<file path="src/rtl/rf_cmd_resp.sv">
// RF-unit command responder: parses EB 90 command frames from the UART RX byte stream,
// applies set commands to the gain/frequency outputs and queues a 7-byte answer for UART TX.
//
// state    | meaning
// RX_H0    | hunting for first header byte
// RX_H1    | first header seen, expecting second (HDR0 again resyncs)
// RX_TYPE  | next byte is the command type
// RX_PAY   | collecting 6 payload bytes G3..G0 F1 F0
// RX_CSUM  | next byte is the checksum; frame completes on it
// TX_IDLE  | no answer in flight
// TX_SEND  | answer bytes being offered to the transmitter
module rf_cmd_resp #(
    parameter int unsigned TIMEOUT_CYC = 100000,
    parameter logic [7:0]  HDR0        = 8'hEB,
    parameter logic [7:0]  HDR1        = 8'h90
) (
    input  logic        clk,
    input  logic        rst_n,
    input  logic [7:0]  i_rx_data,
    input  logic        i_rx_data_vld,
    output logic [7:0]  o_tx_data,
    output logic        o_tx_data_vld,
    input  logic        i_tx_ready,
    output logic [31:0] o_rf_agin,
    output logic [15:0] o_rf_freq,
    output logic        o_rf_cfg_vld,
    output logic [31:0] o_frame_cnt,
    output logic [31:0] o_err_cnt,
    output logic [15:0] o_drop_cnt
);

    localparam int unsigned       TMO_W    = $clog2(TIMEOUT_CYC + 1);
    localparam logic [TMO_W-1:0]  TMO_LAST = TMO_W'(TIMEOUT_CYC - 1);

    typedef enum logic [2:0] {RX_H0, RX_H1, RX_TYPE, RX_PAY, RX_CSUM} rx_state_t;
    typedef enum logic {TX_IDLE, TX_SEND} tx_state_t;

    rx_state_t        rx_state;
    tx_state_t        tx_state;
    logic [7:0]       type_r;
    logic [7:0]       sum_r;
    logic [47:0]      pay_r;
    logic [2:0]       pay_idx;
    logic [TMO_W-1:0] tmo_cnt;
    logic [47:0]      ans_sr;
    logic [2:0]       tx_idx;

    logic             frame_done;
    logic [7:0]       status;
    logic             do_apply;
    logic [15:0]      ans_freq;
    logic [7:0]       ans_type;
    logic [7:0]       ans_acs;

    always_comb begin
        frame_done = i_rx_data_vld && (rx_state == RX_CSUM);
        if (sum_r != i_rx_data)
            status = 8'h01;
        else if (type_r != 8'h01 && type_r != 8'h02)
            status = 8'h02;
        else
            status = 8'h00;
        do_apply = (type_r == 8'h01) && (status == 8'h00);
        // the answer reports the frequency as it will be after this frame
        ans_freq = do_apply ? pay_r[15:0] : o_rf_freq;
        ans_type = type_r | 8'h80;
        ans_acs  = ans_type + status + ans_freq[15:8] + ans_freq[7:0];
    end

    always_ff @(posedge clk or negedge rst_n) begin
        if (!rst_n) begin
            rx_state     <= RX_H0;
            type_r       <= '0;
            sum_r        <= '0;
            pay_r        <= '0;
            pay_idx      <= '0;
            tmo_cnt      <= '0;
            o_rf_agin    <= '0;
            o_rf_freq    <= '0;
            o_rf_cfg_vld <= 1'b0;
            o_frame_cnt  <= '0;
            o_err_cnt    <= '0;
        end else begin
            o_rf_cfg_vld <= 1'b0;
            if (i_rx_data_vld) begin
                tmo_cnt <= '0;
                case (rx_state)
                    RX_H0: if (i_rx_data == HDR0) rx_state <= RX_H1;
                    RX_H1: begin
                        if (i_rx_data == HDR1)
                            rx_state <= RX_TYPE;
                        else if (i_rx_data != HDR0)
                            rx_state <= RX_H0;
                    end
                    RX_TYPE: begin
                        type_r   <= i_rx_data;
                        sum_r    <= i_rx_data;
                        pay_idx  <= '0;
                        rx_state <= RX_PAY;
                    end
                    RX_PAY: begin
                        pay_r <= {pay_r[39:0], i_rx_data};
                        sum_r <= sum_r + i_rx_data;
                        if (pay_idx == 3'd5)
                            rx_state <= RX_CSUM;
                        else
                            pay_idx <= pay_idx + 3'd1;
                    end
                    RX_CSUM: begin
                        rx_state    <= RX_H0;
                        o_frame_cnt <= o_frame_cnt + 32'd1;
                        if (status != 8'h00)
                            o_err_cnt <= o_err_cnt + 32'd1;
                        if (do_apply) begin
                            o_rf_agin    <= pay_r[47:16];
                            o_rf_freq    <= pay_r[15:0];
                            o_rf_cfg_vld <= 1'b1;
                        end
                    end
                    default: rx_state <= RX_H0;
                endcase
            end else if (rx_state != RX_H0) begin
                if (tmo_cnt == TMO_LAST) begin
                    tmo_cnt   <= '0;
                    rx_state  <= RX_H0;
                    o_err_cnt <= o_err_cnt + 32'd1;
                end else begin
                    tmo_cnt <= tmo_cnt + TMO_W'(1);
                end
            end else begin
                tmo_cnt <= '0;
            end
        end
    end

    always_ff @(posedge clk or negedge rst_n) begin
        if (!rst_n) begin
            tx_state      <= TX_IDLE;
            o_tx_data     <= '0;
            o_tx_data_vld <= 1'b0;
            ans_sr        <= '0;
            tx_idx        <= '0;
            o_drop_cnt    <= '0;
        end else begin
            case (tx_state)
                TX_IDLE: begin
                    if (frame_done) begin
                        ans_sr        <= {HDR1, ans_type, status, ans_freq, ans_acs};
                        o_tx_data     <= HDR0;
                        o_tx_data_vld <= 1'b1;
                        tx_idx        <= '0;
                        tx_state      <= TX_SEND;
                    end
                end
                TX_SEND: begin
                    // a frame finishing while busy keeps its config effect but loses its answer
                    if (frame_done && o_drop_cnt != 16'hFFFF)
                        o_drop_cnt <= o_drop_cnt + 16'd1;
                    if (o_tx_data_vld && i_tx_ready) begin
                        if (tx_idx == 3'd6) begin
                            o_tx_data_vld <= 1'b0;
                            tx_state      <= TX_IDLE;
                        end else begin
                            o_tx_data <= ans_sr[47:40];
                            ans_sr    <= {ans_sr[39:0], 8'h00};
                            tx_idx    <= tx_idx + 3'd1;
                        end
                    end
                end
                default: tx_state <= TX_IDLE;
            endcase
        end
    end

endmodule
</file>
<file path="config.mk">
export PLATFORM = asap7
export DESIGN_NAME = rf_cmd_resp
export DESIGN_NICKNAME = d
export VERILOG_FILES = /design/src/rtl/rf_cmd_resp.sv
export SDC_FILE = /design/constraint.sdc
export NUM_CORES = 1
export LEC_CHECK = 0
export ABC_AREA = 0
export BUFFER_PORTS_ARGS = -buffer_cell BUFx4_ASAP7_75t_R
export CORE_MARGIN = 0.5
export CORE_UTILIZATION = 50
export CORNER = TC
export DETAILED_ROUTE_END_ITERATION = 16
export GPL_ROUTABILITY_DRIVEN = 0
export PLACE_DENSITY_LB_ADDON = 0.2
export SETUP_SLACK_MARGIN = 10.0
export SLEW_MARGIN = 20
export SYNTH_ARGS = -nofsm -noshare
export SYNTH_HDL_FRONTEND = slang
export SYNTH_SLANG_ARGS = --single-unit
export TNS_END_PERCENT = 1
</file>
<file path="constraint.sdc">
# times in ps, capacitances in fF
create_clock -name clk -period 1200 [get_ports clk]
set_clock_uncertainty 15 [all_clocks]
set_input_delay 120 -clock clk [delete_from_list [all_inputs] [get_ports clk]]
set_output_delay 120 -clock clk [all_outputs]
set_load 5 [all_outputs]
</file>
==> Yosys cells after proc, flatten, opt, wreduce, memory -nomap -nowiden <==
Index checks and enable logic that the tools add are counted.
{ "classes": {"n_mux": 45, "reduce_logical": 23, "n_bitwise": 1, "n_eq_ne": 25, "n_addsub": 10} }
{ "op_table": {"columns": ["operator", "count"], "rows": [
  ["32-bit 2-to-1 mux", 5],
  ["48-bit 2-to-1 mux", 3],
  ["48-bit case mux with 2 select lines", 1],
  ["32-bit by 1-bit adder with 32-bit output (second input constant)", 2],
  ["17-bit 2-to-1 mux", 3],
  ["3-bit 2-to-1 mux", 11],
  ["8-bit adder", 4],
  ["8-bit 2-to-1 mux", 4],
  ["8-bit case mux with 2 select lines", 2],
  ["17-bit by 1-bit adder with 17-bit output (second input constant)", 1],
  ["17-bit equality test (second input constant)", 1],
  ["16-bit by 1-bit adder with 16-bit output (second input constant)", 1],
  ["8-bit equality test (second input constant)", 2],
  ["16-bit 2-to-1 mux", 1],
  ["16-bit inequality test (second input constant)", 1],
  ["3-bit case mux with 2 select lines", 2],
  ["3-bit case mux with 4 select lines", 1],
  ["3-bit AND reduction", 4],
  ["2-bit AND reduction", 5],
  ["3-bit equality test (second input constant)", 3],
  ["1-bit 2-to-1 mux", 9],
  ["8-bit by 1-bit equality test with 1-bit output (second input constant)", 1],
  ["8-bit logical NOT", 1],
  ["2-bit by 1-bit inequality test with 1-bit output (second input constant)", 4],
  ["20 further kinds", 32]
]} }
{ "word_totals": {"input_bits": 12, "word_cells": 121, "ff_bits": 277} }

==> Depth between registers and ports, before layout <==
Gate-level depths: netlist of run 1.
{ "logic_depth": {"word_depth": 11, "ltp_mapped": 20, "mapped_depth_nobuf": 18} }

==> Least setup slack after synthesis of run 1 <==
No wires, ideal clock.
{ "synth_timing": {"kind": "input to register", "startpoint": "input i_rx_data[7]", "endpoint": "register ans_sr[7]", "path_stages": 20, "required_time_ps": 1157.9, "t_arrival_ps": 756.5, "path_slack_ps": 401.4, "path_cell_list": "BUFx2 -> XOR2x2 -> AND4x1 -> AND3x1 -> BUFx2 -> BUFx2 -> AO21x1 -> FAx1 -> INVx1 -> FAx1 -> NAND2x1 -> AO31x2 -> NOR2x1 -> FAx1 -> AO21x1 -> AND2x2 -> MAJx2 -> OA22x2 -> XNOR2x2 -> OAI22x1"} }
{ "synth_between": {"elab_chain_cells": 9, "elab_cells_between_ends": 10, "cone_classes": "add/sub: 3; eq/ne: 1; mux: 4; reduce/logical: 2"} }
{ "synth_lines": {"columns": ["element", "line", "source"], "rows": [
  ["from (decl)", "19", "input logic [7:0] i_rx_data,"],
  ["8-bit inequality test *", "57", "if (sum_r != i_rx_data)"],
  ["8-bit 2-to-1 mux *", "57", null],
  ["parallel branches: the longest is 4 deep, another holds 8-bit adder", null, null],
  ["8-bit adder *", "67", "ans_acs = ans_type + status + ans_freq[15:8] + ans_freq[7:0];"],
  ["48-bit 2-to-1 mux *", "147", "if (frame_done) begin"],
  ["48-bit case mux with 2 select lines *", "145", "case (tx_state)"],
  ["to (signal assigned)", "148", "ans_sr <= {HDR1, ans_type, status, ans_freq, ans_acs};"],
  ["to (signal assigned)", "165", "ans_sr <= {ans_sr[39:0], 8'h00};"],
  ["to (decl)", "45", "logic [47:0] ans_sr;"]
]} }
Every way passes the cells marked *. The select of a mux whose other input is x is not followed.
A chain may end at the register's enable or synchronous reset.

==> Worst setup path in the final report of run 1 <==
{ "layout_timing": {"startpoint": "register type_r[4]", "endpoint": "register ans_sr[7]"} }
{ "layout_between": {"elab_chain_cells": 11, "elab_cells_between_ends": 14, "cone_classes": "add/sub: 3; eq/ne: 3; mux: 5; reduce/logical: 3"} }
{ "layout_lines": {"columns": ["element", "line", "source"], "rows": [
  ["from (decl)", "40", "logic [7:0] type_r;"],
  ["from (signal assigned)", "96", "type_r <= i_rx_data;"],
  ["parallel branches: the longest is 8 deep, another holds 8-bit adder", null, null],
  ["8-bit adder *", "67", null],
  ["48-bit 2-to-1 mux *", "147", null],
  ["48-bit case mux with 2 select lines *", "145", null]
]} }
Marks and branches as above.

==> results.rst, run 1 <==
.. list-table::
   :header-rows: 1

   * - Metric
     - Value
   * - Run status
     - finished clean
   * - Total number of vias
     - 13200
   * - Final Hold Vio Count
     - 0
   * - Count of yosys warnings during synthesis
     - 1
   * - Synth-to-Final Area Change
     - 18.1%
   * - Most instantiated flip-flop cell in the synthesis netlist
     - DFFASRHQNx1
   * - Critical path launch point
     - type_r[4]
   * - Global-route wire length before repair
     - 6230 um
   * - Placement-stage cell area
     - about 230 um^2
   * - Type of destination of the critical path
     - flip-flop
   * - Post-CTS setup-driven buffer insertion count
     - 0
   * - Cell Area, Synth
     - slightly above 200 um^2
   * - Vias in the first global route
     - ~12000
   * - Count of port buffers added during placement
     - about 150
   * - Worst Tran Pin Value
     - 286 ps
   * - Most area-hungry cell type in the Yosys netlist
     - DFFASRHQNx1
   * - Internal power component
     - approximately 500 uW
   * - Worst EP arrival
     - approximately 840 ps
   * - Max-capacitance violation count
     - 0
   * - Remaining routing DRC violations
     - 0
   * - Worst slack after detailed placement
     - between 300 and 400 ps
   * - Maximum number of pins on one net before global-route repair
     - between 100 and 150
   * - Start of the worst register-to-register path
     - type_r[4]
   * - Number of vias per cell
     - 7.00
   * - Reg clk slew, reported paths
     - ~15 ps
   * - Buffers from clock root to sink, at most
     - 3
   * - Number of placed instances with taps included
     - between 1500 and 2000
   * - Top cells by area, synth
     - DFFASRHQNx1 52%, XNOR2x2 6.0%, NAND2x1 4.2%
   * - Synthesized flop and latch total
     - about 280
   * - CTS buffer count
     - 35
   * - Path type of the worst setup path
     - reg2reg
   * - Half-perimeter wire length after placement
     - roughly 2700 um
   * - Master cell of the clock root buffer
     - BUFx4
   * - Setup repair after global routing missed its margin
     - no
   * - Relative contribution of sequential cells to total power
     - around 45%
   * - Cell area power density
     - 3200 nW/um^2
   * - Aggregate global-route resource usage
     - about a tenth
   * - Highest-count cells in the layout ignoring fill and taps
     - 277 x DFFASRHQNx1, 277 x TIEHIx1, 193 x INVx1
   * - Sequential share of the synthesized area
     - 51.7%
   * - Sum of overflow across all layers after global routing
     - 0
   * - WL per Instance
     - between 2 and 2.5 um
   * - H-tree lvl count
     - 2
   * - Count of nets left with antenna violations after detail routing
     - 0
   * - Fraction of final layout cells sized beyond drive strength 1
     - between 20% and 30%
   * - Sum of routed wire length over all layers
     - ~3900 um
   * - IR Drop Worst-Case VDD
     - 0.973 mV
   * - Worst min path class
     - in2async
   * - DIE AREA
     - between 400 and 500 um^2
   * - Post-route setup slack
     - between 400 and 500 ps
   * - Sw Share
     - roughly a third
   * - TritonCTS clock tree
     - done
   * - Combinational Power Share
     - between 20% and 30%
   * - Std-Cell Rows
     - 74
   * - CTS hold repair buffers
     - 0
   * - Io pins
     - 150
   * - Number of nets in the finished design
     - roughly 1700
   * - Total net switching power
     - around 260 uW
   * - Relative max-transition margin
     - between 10% and 20%
   * - Data required time at the worst endpoint
     - between 1000 and 1500 ps
   * - Average footprint of a synthesized cell
     - around 0.16 um^2
   * - Number of gates given a new drive strength after cts
     - 0
   * - Element type at the critical path start
     - flip-flop
   * - Ys async rst share
     - 100%
   * - Period utilisation layout
     - between 60 and 70%
   * - Final-report max-slew violation count
     - 0
   * - Worst skew pair latency
     - between 90 and 100 ps
   * - Setup TNS
     - 0 ps
   * - Peak fanout along the critical path
     - 18
   * - Placeable core area
     - about 400 um^2
   * - Shortest period the worst path allows
     - around 800 ps
   * - Initial drt markers
     - roughly 360
   * - Synth top area share
     - about half
   * - Static leakage power
     - about 190 nW
   * - Total non-filler cell area in the finished layout
     - between 200 and 250 um^2
   * - Detailed Routing Iterations Pass 1
     - 4
   * - Setup-failing EPs final
     - 0
   * - Clock tree sinks
     - between 200 and 300
   * - Die width
     - ~21 um
   * - Number of instances in the synthesized netlist
     - roughly 1300
   * - Clock Power Share
     - a little under a third
   * - Overall power
     - around 770 uW
   * - Initial cell density of the core
     - around 50%
   * - Chip Height
     - between 20 and 25 um
   * - Fin cells
     - 1890
   * - Fmax achieved
     - between 1 and 1.5 GHz
   * - Number of distinct library cells after synthesis
     - 37
   * - N_diodes
     - 0
## layout make-up
class,instances,area [um^2]
timing repair buffer,156,16.0
multi-input combinational,780,85.2
fill,2114,161
inverter,193,8.44
clock buffer,58,8.88
clock inverter,1,0.0729
tap,148,4.32
sequential,277,105
tie,277,12.1
## synthesized netlist by cell type, types with 33 or more instances
cell and number:
DFFASRHQNx1 277, INVx1 193, NAND2x1 98, AND3x1 88
XNOR2x2 76, AOI21x1 71, BUFx2 57, OA21x2 56
AO21x1 51, OR3x1 49, AND2x2 42, OR2x2 36
OA211x2 34, NOR2x1 33
## critical path, stage by stage (launching register included)
cell and delay, ps:
DFFASRHQNx1 72, AND4x1 44, AND4x1 46, AND3x1 87
AO21x1 45, FAx1 65, INVx1 19, FAx1 95
NAND2x1 25, AO31x2 36, NOR2x1 15, FAx1 32
AO21x1 33, AND2x2 27, MAJx2 26, OA22x2 23
XNOR2x2 35, OAI22x1 13
## registers in the layout, summed over array words and instances, names as in the netlist, 8 cells and up
name	flops
ans_sr	48
pay_r	48
o_err_cnt	32
o_frame_cnt	32
o_rf_agin	32
tmo_cnt	17
o_drop_cnt	16
o_rf_freq	16
o_tx_data	8
sum_r	8
type_r	8
## final timing paths
kind,slack (ps),to,cells past startpoint
worst max-delay path,413,ans_sr[7],17
worst min-delay path,11,o_rf_agin[1],1
worst max register to register,413,ans_sr[7],17
worst min register to register,38,ans_sr[43],1
max in group asynchronous,947,o_frame_cnt[17],2
min in group clk,38,ans_sr[43],1
## power groups by stage
stage                     Sequential (mW)  Combinational (mW)  Clock [mW]
after floorplan                     0.331               0.166           0
after CTS                           0.343               0.191       0.239
after global placement              0.347               0.189           0
final                               0.342               0.191       0.235
after global routing                0.346               0.201       0.248
after detailed placement            0.347               0.191           0
## logic make-up (layout without fill, tap and decap cells)
group | after synthesis | after routing | synth area share, %
adder cells (fa/ha/maj) | 17 | 17 | 1.64
XOR/XNOR | 95 | 95 | 7.52
other | 1 | 277 | 0.0215
AND/OR/NAND/NOR | 401 | 401 | 17.9
flip-flops | 277 | 277 | 51.7
buffers and inverters | 252 | 408 | 6.35
AO/OA/AOI/OAI | 267 | 267 | 14.9
## stage by stage
stage	hold WS, ps	utilization [%]
after global routing	2.82	59.8
after global placement	40.9	57.6
after floorplan	38.8	-
after detailed placement	40.5	57.6
final	10.7	59.8
after CTS	16.4	59.8
## layer usage
metal | GRT usage (%) | vias to the layer above | wire length, um
M7 | 0 | - | 0
M6 | 0 | 0 | 0
M5 | 2.76 | 0 | 123
M4 | 2.50 | 155 | 313
M3 | 21.1 | 724 | 1960
M2 | 25.7 | 7526 | 1460
M1 | - | 4819 | -
No activity file was read; power rests on OpenSTA's default activity.
==> run 2, diff against run 1 <==
- clock period: 1200 -> 650 ps (I/O delays scaled with it)
==> run 2 against run 1 <==
Total power increased by 87%. Non-clock buffer count up 62. Clock power rose by 74%. Worst hold slack worse by 2.6 ps. Sequential power up 80%. Final cell count increased by 3.3%. Sequential share of layout area is 0.92 points lower. Maximum frequency up 23%. Global-route usage rose by 0.18 points. Wire length increased by 2.3%. Design area is 2.2% higher. Combinational power up 110%. Critical path type unchanged. Largest cell class unchanged. Largest power group unchanged.
==> results.rst, run 2 (same netlist as run 1, synthesis figures left out) <==
.. list-table::
   :header-rows: 1

   * - Metric
     - Value
   * - Clock Power Share
     - 28.6% (-2.0 points)
   * - Number of nets in the finished design
     - 1809 (+3.5%)
   * - Setup-failing EPs final
     - 0 (unchanged)
   * - Remaining routing DRC violations
     - 0 (unchanged)
   * - Worst EP arrival
     - 715 ps (-126 ps)
   * - Leading registers by flop count
     - ans_sr x48, pay_r x48
   * - Setup TNS
     - 0 ps (unchanged)
   * - Final standard cell utilization of the core
     - 61.1% (+1.3 points)
   * - Static leakage power
     - 197 nW (+4.9%)
   * - Relative max-transition margin
     - 37.9% (+27 points)
   * - Peak fanout along the critical path
     - 13 (-5)
   * - Data required time at the worst endpoint
     - 723 ps (-531 ps)
   * - Largest stage delay on the critical path
     - 93 ps (-2 ps)
   * - Worst min path class
     - in2reg
   * - Total buffers and inverters traversed by the critical path
     - 3 (+2)
   * - Io pins
     - 150 (unchanged)
   * - Internal power component
     - 951 uW (+86%)
   * - Element type at the critical path start
     - flip-flop
   * - Combinational Power Share
     - 28.5% (+3.7 points)
   * - Fraction of final layout cells sized beyond drive strength 1
     - 30.5% (+2.7 points)
   * - Chip Height
     - 21.2 um (unchanged)
   * - Period utilisation layout
     - 98.8% (+33 points)
   * - Shortest period the worst path allows
     - 642 ps (-145 ps)
   * - Worst slack after detailed placement
     - -36.5 ps (-397 ps)
   * - Maximum number of pins on one net before global-route repair
     - 90 (-25%)
   * - Sum of overflow across all layers after global routing
     - 0 (unchanged)
   * - Final-report max-slew violation count
     - 0 (unchanged)
   * - Initial drt markers
     - 364 (+0.28%)
   * - Half-perimeter wire length after placement
     - 2810 um (+3.2%)
   * - Clock tree sinks
     - 277 (unchanged)
   * - Total number of vias
     - 13600 (+2.9%)
   * - Setup repair after global routing missed its margin
     - yes
   * - Largest delay contributor family on the critical path
     - simple AND/OR/NAND/NOR gates
   * - Reg clk slew, reported paths
     - 15 ps (about the same)
   * - Number of filler cells placed in the layout
     - 2155 (+1.9%)
   * - Total net switching power
     - 482 uW (+88%)
   * - Aggregate global-route resource usage
     - 10.7% (+0.18 points)
   * - Std-Cell Rows
     - 74 (unchanged)
   * - IR Drop Worst-Case VDD
     - 2.04 mV (+110%)
   * - Vias in the first global route
     - 12500 (+3.1%)
   * - DIE AREA
     - 447 um^2 (unchanged)
   * - Initial cell density of the core
     - 50.6% (unchanged)
   * - Worst skew pair latency
     - 97 ps (-2 ps)
   * - Master cell of the clock root buffer
     - BUFx4
   * - CTS buffer count
     - 35 (unchanged)
   * - Worst reg2reg setup slack
     - 8 ps (-405 ps)
   * - Final Hold Vio Count
     - 0 (unchanged)
   * - Relative contribution of sequential cells to total power
     - 42.9% (-1.7 points)
   * - TritonCTS clock tree
     - done
   * - Buffers from clock root to sink, at most
     - 3 (unchanged)
   * - Highest-count cells in the layout ignoring fill and taps
     - 277 x DFFASRHQNx1, 277 x TIEHIx1, 193 x INVx1
   * - Worst Tran Pin Value
     - 199 ps (-86.9 ps)
   * - N_diodes
     - 0 (unchanged)
   * - Sum of routed wire length over all layers
     - 3950 um (+2.3%)
   * - Placeable core area
     - 401 um^2 (unchanged)
   * - H-tree lvl count
     - 2 (unchanged)
   * - Fmax achieved
     - 1.56 GHz (+23%)
   * - Number of vias per cell
     - 6.97 (-0.43%)
   * - Post-route setup slack
     - 7.98 ps (-405 ps)
   * - Run status
     - finished clean
   * - WL per Instance
     - 2.02 um (-1.0%)
   * - Count of nets left with antenna violations after detail routing
     - 0 (unchanged)
   * - Synth-to-Final Area Change
     - 20.7%
   * - Die width
     - 21.2 um (unchanged)
   * - Cell with the largest stage delay on the worst path
     - FAx1
   * - Max-capacitance violation count
     - 0 (unchanged)
   * - Sw Share
     - 33.6% (+0.18 points)
   * - Global-route wire length before repair
     - 6370 um (+2.2%)
   * - Cell area power density
     - 5850 nW/um^2 (+83%)
   * - Cell-by-cell trace of the critical path
     - XOR2x2 -> AND4x2 -> NAND3x1 -> BUFx3 -> BUFx3 -> AND2x2 -> AO21x1 -> FAx1 -> XOR2x2 -> BUFx6f -> NAND2x1 -> AOI221x1 -> OR5x1 -> AO22x2 -> AO222x2 -> OR3x1
   * - Detailed Routing Iterations Pass 1
     - 4 (unchanged)
   * - Count of port buffers added during placement
     - 149 (unchanged)
   * - Type of destination of the critical path
     - flip-flop
   * - Path type of the worst setup path
     - reg2reg
[run 2: metrics by stage]
stage	std cells	instance area, um^2	hold slack, ps	power [mW]
after floorplan	1586	216	28.8	0.918
after global placement	1882	236	40.9	1.02
after detailed placement	1882	236	40.5	1.03
after global routing	1953	245	0.317	1.48
final	1953	245	8.04	1.43
after CTS	1947	245	0.989	1.43
[run 2: final timing paths]
| check | startpoint | end | cells past startpoint |
|---|---|---|---|
| worst max register to register | sum_r[2] | ans_sr[6] | 16 |
| worst max-delay path | sum_r[2] | ans_sr[6] | 16 |
| min in group asynchronous | rst_n | pay_r[22] | 4 |
| worst min register to register | ans_sr[35] | ans_sr[43] | 1 |
| worst min-delay path | i_rx_data[6] | pay_r[6] | 3 |
| max in group asynchronous | rst_n | tmo_cnt[5] | 5 |
[run 2: timing repair]
item                                    4_1_cts  5_1_grt
endpoints found under the setup margin        2        3
pin swaps                                    15        5
hold buffers                                  4        2
setup buffers                                 1        4
gates cloned                                  0        0
hold endpoints to repair                    128        4
[run 2: layer usage]
layer	part of all wire [%]	vias to the layer above	track usage [%]	routed length (um)
M3	50	744	21.3	1970
M2	38	7759	26.5	1510
M7	0	-	0	0
M5	3.0	0	2.63	119
M6	0	0	0	0
M4	8.7	160	2.53	344
M1	-	4943	-	-
[run 2: area by class of cell]
cell class                      instances  area (um^2)  area share [%]
Tap cell                              148         4.32            1.76
Multi-Input combinational cell        780         85.2            34.8
Inverter                              193         8.44            3.44
Clock buffer                           60         8.35            3.41
Timing Repair Buffer                  218         21.7            8.84
Sequential cell                       277          105            42.8
Tie cell                              277         12.1            4.94
[run 2: worst min-delay path: cells and delay by family]
| kind | cells | cell delay [ps] |
|---|---|---|
| buf+inv | 2 | 44 |
| compound gates | 1 | 22 |
[run 2: power groups by stage]
| stage | Sequential (mW) | Combinational [mW] | Clock, mW |
|---|---|---|---|
| 3_5_place_dp | 0.624 | 0.402 | 0 |
| 6_report | 0.615 | 0.409 | 0.410 |
| 4_1_cts | 0.615 | 0.404 | 0.415 |
| 5_1_grt | 0.621 | 0.428 | 0.432 |
| 3_3_place_gp | 0.622 | 0.397 | 0 |
| 2_1_floorplan | 0.612 | 0.306 | 0 |
==> run 3, diff against run 2 <==
- CTS_CLUSTER_SIZE: unset -> 12
- RECOVER_POWER: unset -> 50
==> run 3 against run 2 <==
The run now ends with max-slew violations unresolved. Worst hold slack improved by 0.36 ps. Design area fell by 0.23%. Flip-flop and latch count did not move. Critical path type unchanged. Sequential power barely moved. Worst setup slack got worse by 0.35 ps. Sequential share of layout area rose by 0.10 points. Count of clock-buffer cells in the layout fell by 2. Wire length fell by 0.23%. First-iteration DRC count fell by 23%. Critical path depth did not move.
==> results.rst, run 3 (same netlist as run 1, synthesis figures left out) <==
.. list-table::
   :header-rows: 1

   * - Metric
     - Value
   * - Run status
     - complete, but fails checks
   * - Violations in the final reports
     - max-slew violations
   * - Worst skew pair latency
     - 97 ps (about the same)
   * - Setup-failing EPs final
     - 0 (unchanged)
   * - Worst Tran Pin Value
     - 445 ps (+246 ps)
   * - CTS buffer count
     - 35 (unchanged)
   * - Cell area power density
     - 5830 nW/um^2 (-0.28%)
   * - WL per Instance
     - 2.02 um (-0.18%)
   * - Fraction of final layout cells sized beyond drive strength 1
     - 30.5% (-0.039 points)
   * - Element type at the critical path start
     - flip-flop
   * - Setup TNS
     - 0 ps (unchanged)
   * - Std-Cell Rows
     - 74 (unchanged)
   * - Final standard cell utilization of the core
     - 60.9% (-0.14 points)
   * - Maximum number of pins on one net before global-route repair
     - 90 (unchanged)
   * - Relative max-transition margin
     - -39.0% (-77 points)
   * - Shortest period the worst path allows
     - 642 ps (+0.353 ps)
   * - Path type of the worst setup path
     - reg2reg
   * - Count of nets left with antenna violations after detail routing
     - 0 (unchanged)
   * - Largest delay contributor family on the critical path
     - simple AND/OR/NAND/NOR gates
   * - Detailed Routing Iterations Pass 1
     - 4 (unchanged)
   * - H-tree lvl count
     - 2 (unchanged)
   * - Static leakage power
     - 196 nW (-0.50%)
   * - Max-capacitance violation count
     - 0 (unchanged)
   * - Initial drt markers
     - 279 (-23%)
   * - Setup repair after global routing missed its margin
     - yes
   * - Sum of overflow across all layers after global routing
     - 0 (unchanged)
   * - Post-route M2 wirelength
     - 1500 um (-0.79%)
   * - Fmax achieved
     - 1.56 GHz (about the same)
   * - Largest stage delay on the critical path
     - 93 ps (about the same)
   * - Worst EP arrival
     - 714 ps (about the same)
   * - M3 wire len
     - 1970 um (about the same)
   * - Half-perimeter wire length after placement
     - 2810 um (unchanged)
   * - Fin cells
     - 1952 (-0.051%)
   * - Period utilisation layout
     - 98.8% (about the same)
   * - Reg clk slew, reported paths
     - 15 ps (about the same)
   * - Remaining routing DRC violations
     - 0 (unchanged)
   * - Sum of routed wire length over all layers
     - 3940 um (-0.23%)
   * - Initial cell density of the core
     - 50.6% (unchanged)
   * - Worst min path class
     - in2reg
   * - Number of nets in the finished design
     - 1809 (unchanged)
   * - Number of vias per cell
     - 6.95 (-0.19%)
   * - Area used by multi-input combinational logic
     - 85.2 um^2 (unchanged)
   * - Highest-count cells in the layout ignoring fill and taps
     - 277 x DFFASRHQNx1, 277 x TIEHIx1, 193 x INVx1
   * - Vias in the first global route
     - 12500 (+0.17%)
   * - M4 wire length
     - 345 um (+0.29%)
   * - Global-route wire length before repair
     - 6360 um (about the same)
   * - Cell with the largest stage delay on the worst path
     - FAx1
   * - Total non-filler cell area in the finished layout
     - 245 um^2 (-0.23%)
   * - Leading registers by flop count
     - ans_sr x48, pay_r x48
   * - DIE AREA
     - 447 um^2 (unchanged)
   * - Synth-to-Final Area Change
     - 20.4%
   * - Count of port buffers added during placement
     - 149 (unchanged)
   * - Io pins
     - 150 (unchanged)
   * - Number of placed instances with taps included
     - 1882 (unchanged)
   * - Data required time at the worst endpoint
     - 722 ps (about the same)
   * - Total buffers and inverters traversed by the critical path
     - 3 (unchanged)
   * - TritonCTS clock tree
     - done
   * - Type of destination of the critical path
     - flip-flop
   * - N_diodes
     - 0 (unchanged)
   * - IR Drop Worst-Case VDD
     - 1.97 mV (-3.3%)
   * - Die width
     - 21.2 um (unchanged)
   * - Final Hold Vio Count
     - 0 (unchanged)
   * - Clock tree sinks
     - 277 (unchanged)
   * - Chip Height
     - 21.2 um (unchanged)
   * - Final-report max-slew violation count
     - 150 (+150)
   * - Aggregate global-route resource usage
     - 10.7% (about the same)
   * - Number of filler cells placed in the layout
     - 2155 (unchanged)
   * - Placement-stage cell area
     - 236 um^2 (unchanged)
   * - Cell-by-cell trace of the critical path
     - XOR2x2 -> AND4x2 -> NAND3x1 -> BUFx3 -> BUFx3 -> AND2x2 -> AO21x1 -> FAx1 -> XOR2x2 -> BUFx6f -> NAND2x1 -> AOI221x1 -> OR5x1 -> AO22x2 -> AO222x2 -> OR3x1
   * - Placeable core area
     - 401 um^2 (unchanged)
   * - Total number of vias
     - 13600 (-0.24%)
   * - Master cell of the clock root buffer
     - BUFx4
   * - Sequential cell area
     - 105 um^2 (unchanged)
   * - Peak fanout along the critical path
     - 13 (unchanged)
   * - Buffers from clock root to sink, at most
     - 3 (unchanged)
run 3: cell types whose count changed in the layout (fill, tap and decap cells not counted):
cell / before / now
BUFx8: 37 / 35
BUFx3: 58 / 56
BUFx2: 23 / 27
BUFx10: 3 / 1
INVx3: 0 / 1
run 3: worst reg2reg max path, stage delays in order (launching register included):
cell	delay, ps
DFFASRHQNx1	63
XOR2x2	41
AND4x2	43
NAND3x1	15
BUFx3	22
BUFx3	27
AND2x2	27
AO21x1	29
FAx1	93
XOR2x2	44
BUFx6f	22
NAND2x1	12
AOI221x1	29
OR5x1	52
AO22x2	29
AO222x2	42
OR3x1	29
run 3: cell type report:
cell class	instances	share of cell area, %
clock buffer	58	3.30
clock inverter	1	0.0298
inverter	193	3.45
multi-input combinational	780	34.8
sequential	277	42.9
tap	148	1.76
tie	277	4.95
timing repair buffer	218	8.72
run 3: through the flow:
stage	power [mW]	hold WS, ps	setup WS (ps)
floorplan	0.918	28.8	-61.7
global route	1.47	0.0655	-12.5
finish	1.43	8.40	7.63
detailed placement	1.03	40.5	-36.5
global placement	1.02	40.9	-26.7
CTS	1.43	0.582	-8.64
run 3: timing repair:
action                     in CTS  in global routing
gates cloned                    0                  0
pin swaps                      15                  5
setup endpoints to repair       2                  3
hold buffers                    4                  2
setup buffers                   1                  4
hold endpoints to repair      128                  4
run 3: power breakdown:
part           switching [mW]  total, mW  internal [mW]
clock network           0.176      0.403          0.227
logic                   0.217      0.408          0.191
registers              0.0899      0.616          0.526
total                   0.482       1.43          0.944
run 3: path summary, 6_finish.rpt:
kind	startpoint	to	slack, ps	cells past startpoint
max in group asynchronous	rst_n	tmo_cnt[5]	265	5
hold reg to reg	ans_sr[35]	ans_sr[43]	37	1
hold / removal	i_rx_data[6]	pay_r[6]	8	3
setup reg to reg	sum_r[7]	ans_sr[6]	8	16
min in group asynchronous	rst_n	pay_r[20]	59	4
setup / recovery	sum_r[7]	ans_sr[6]	8	16
run 3: layer usage:
layer	share of wire, %	vias to the layer above	track usage, %
M1	-	4942	-
M2	38	7737	26.3
M3	50	731	21.4
M4	8.8	163	2.52
M5	3.1	0	2.68
M6	0	0	0
M7	0	-	0
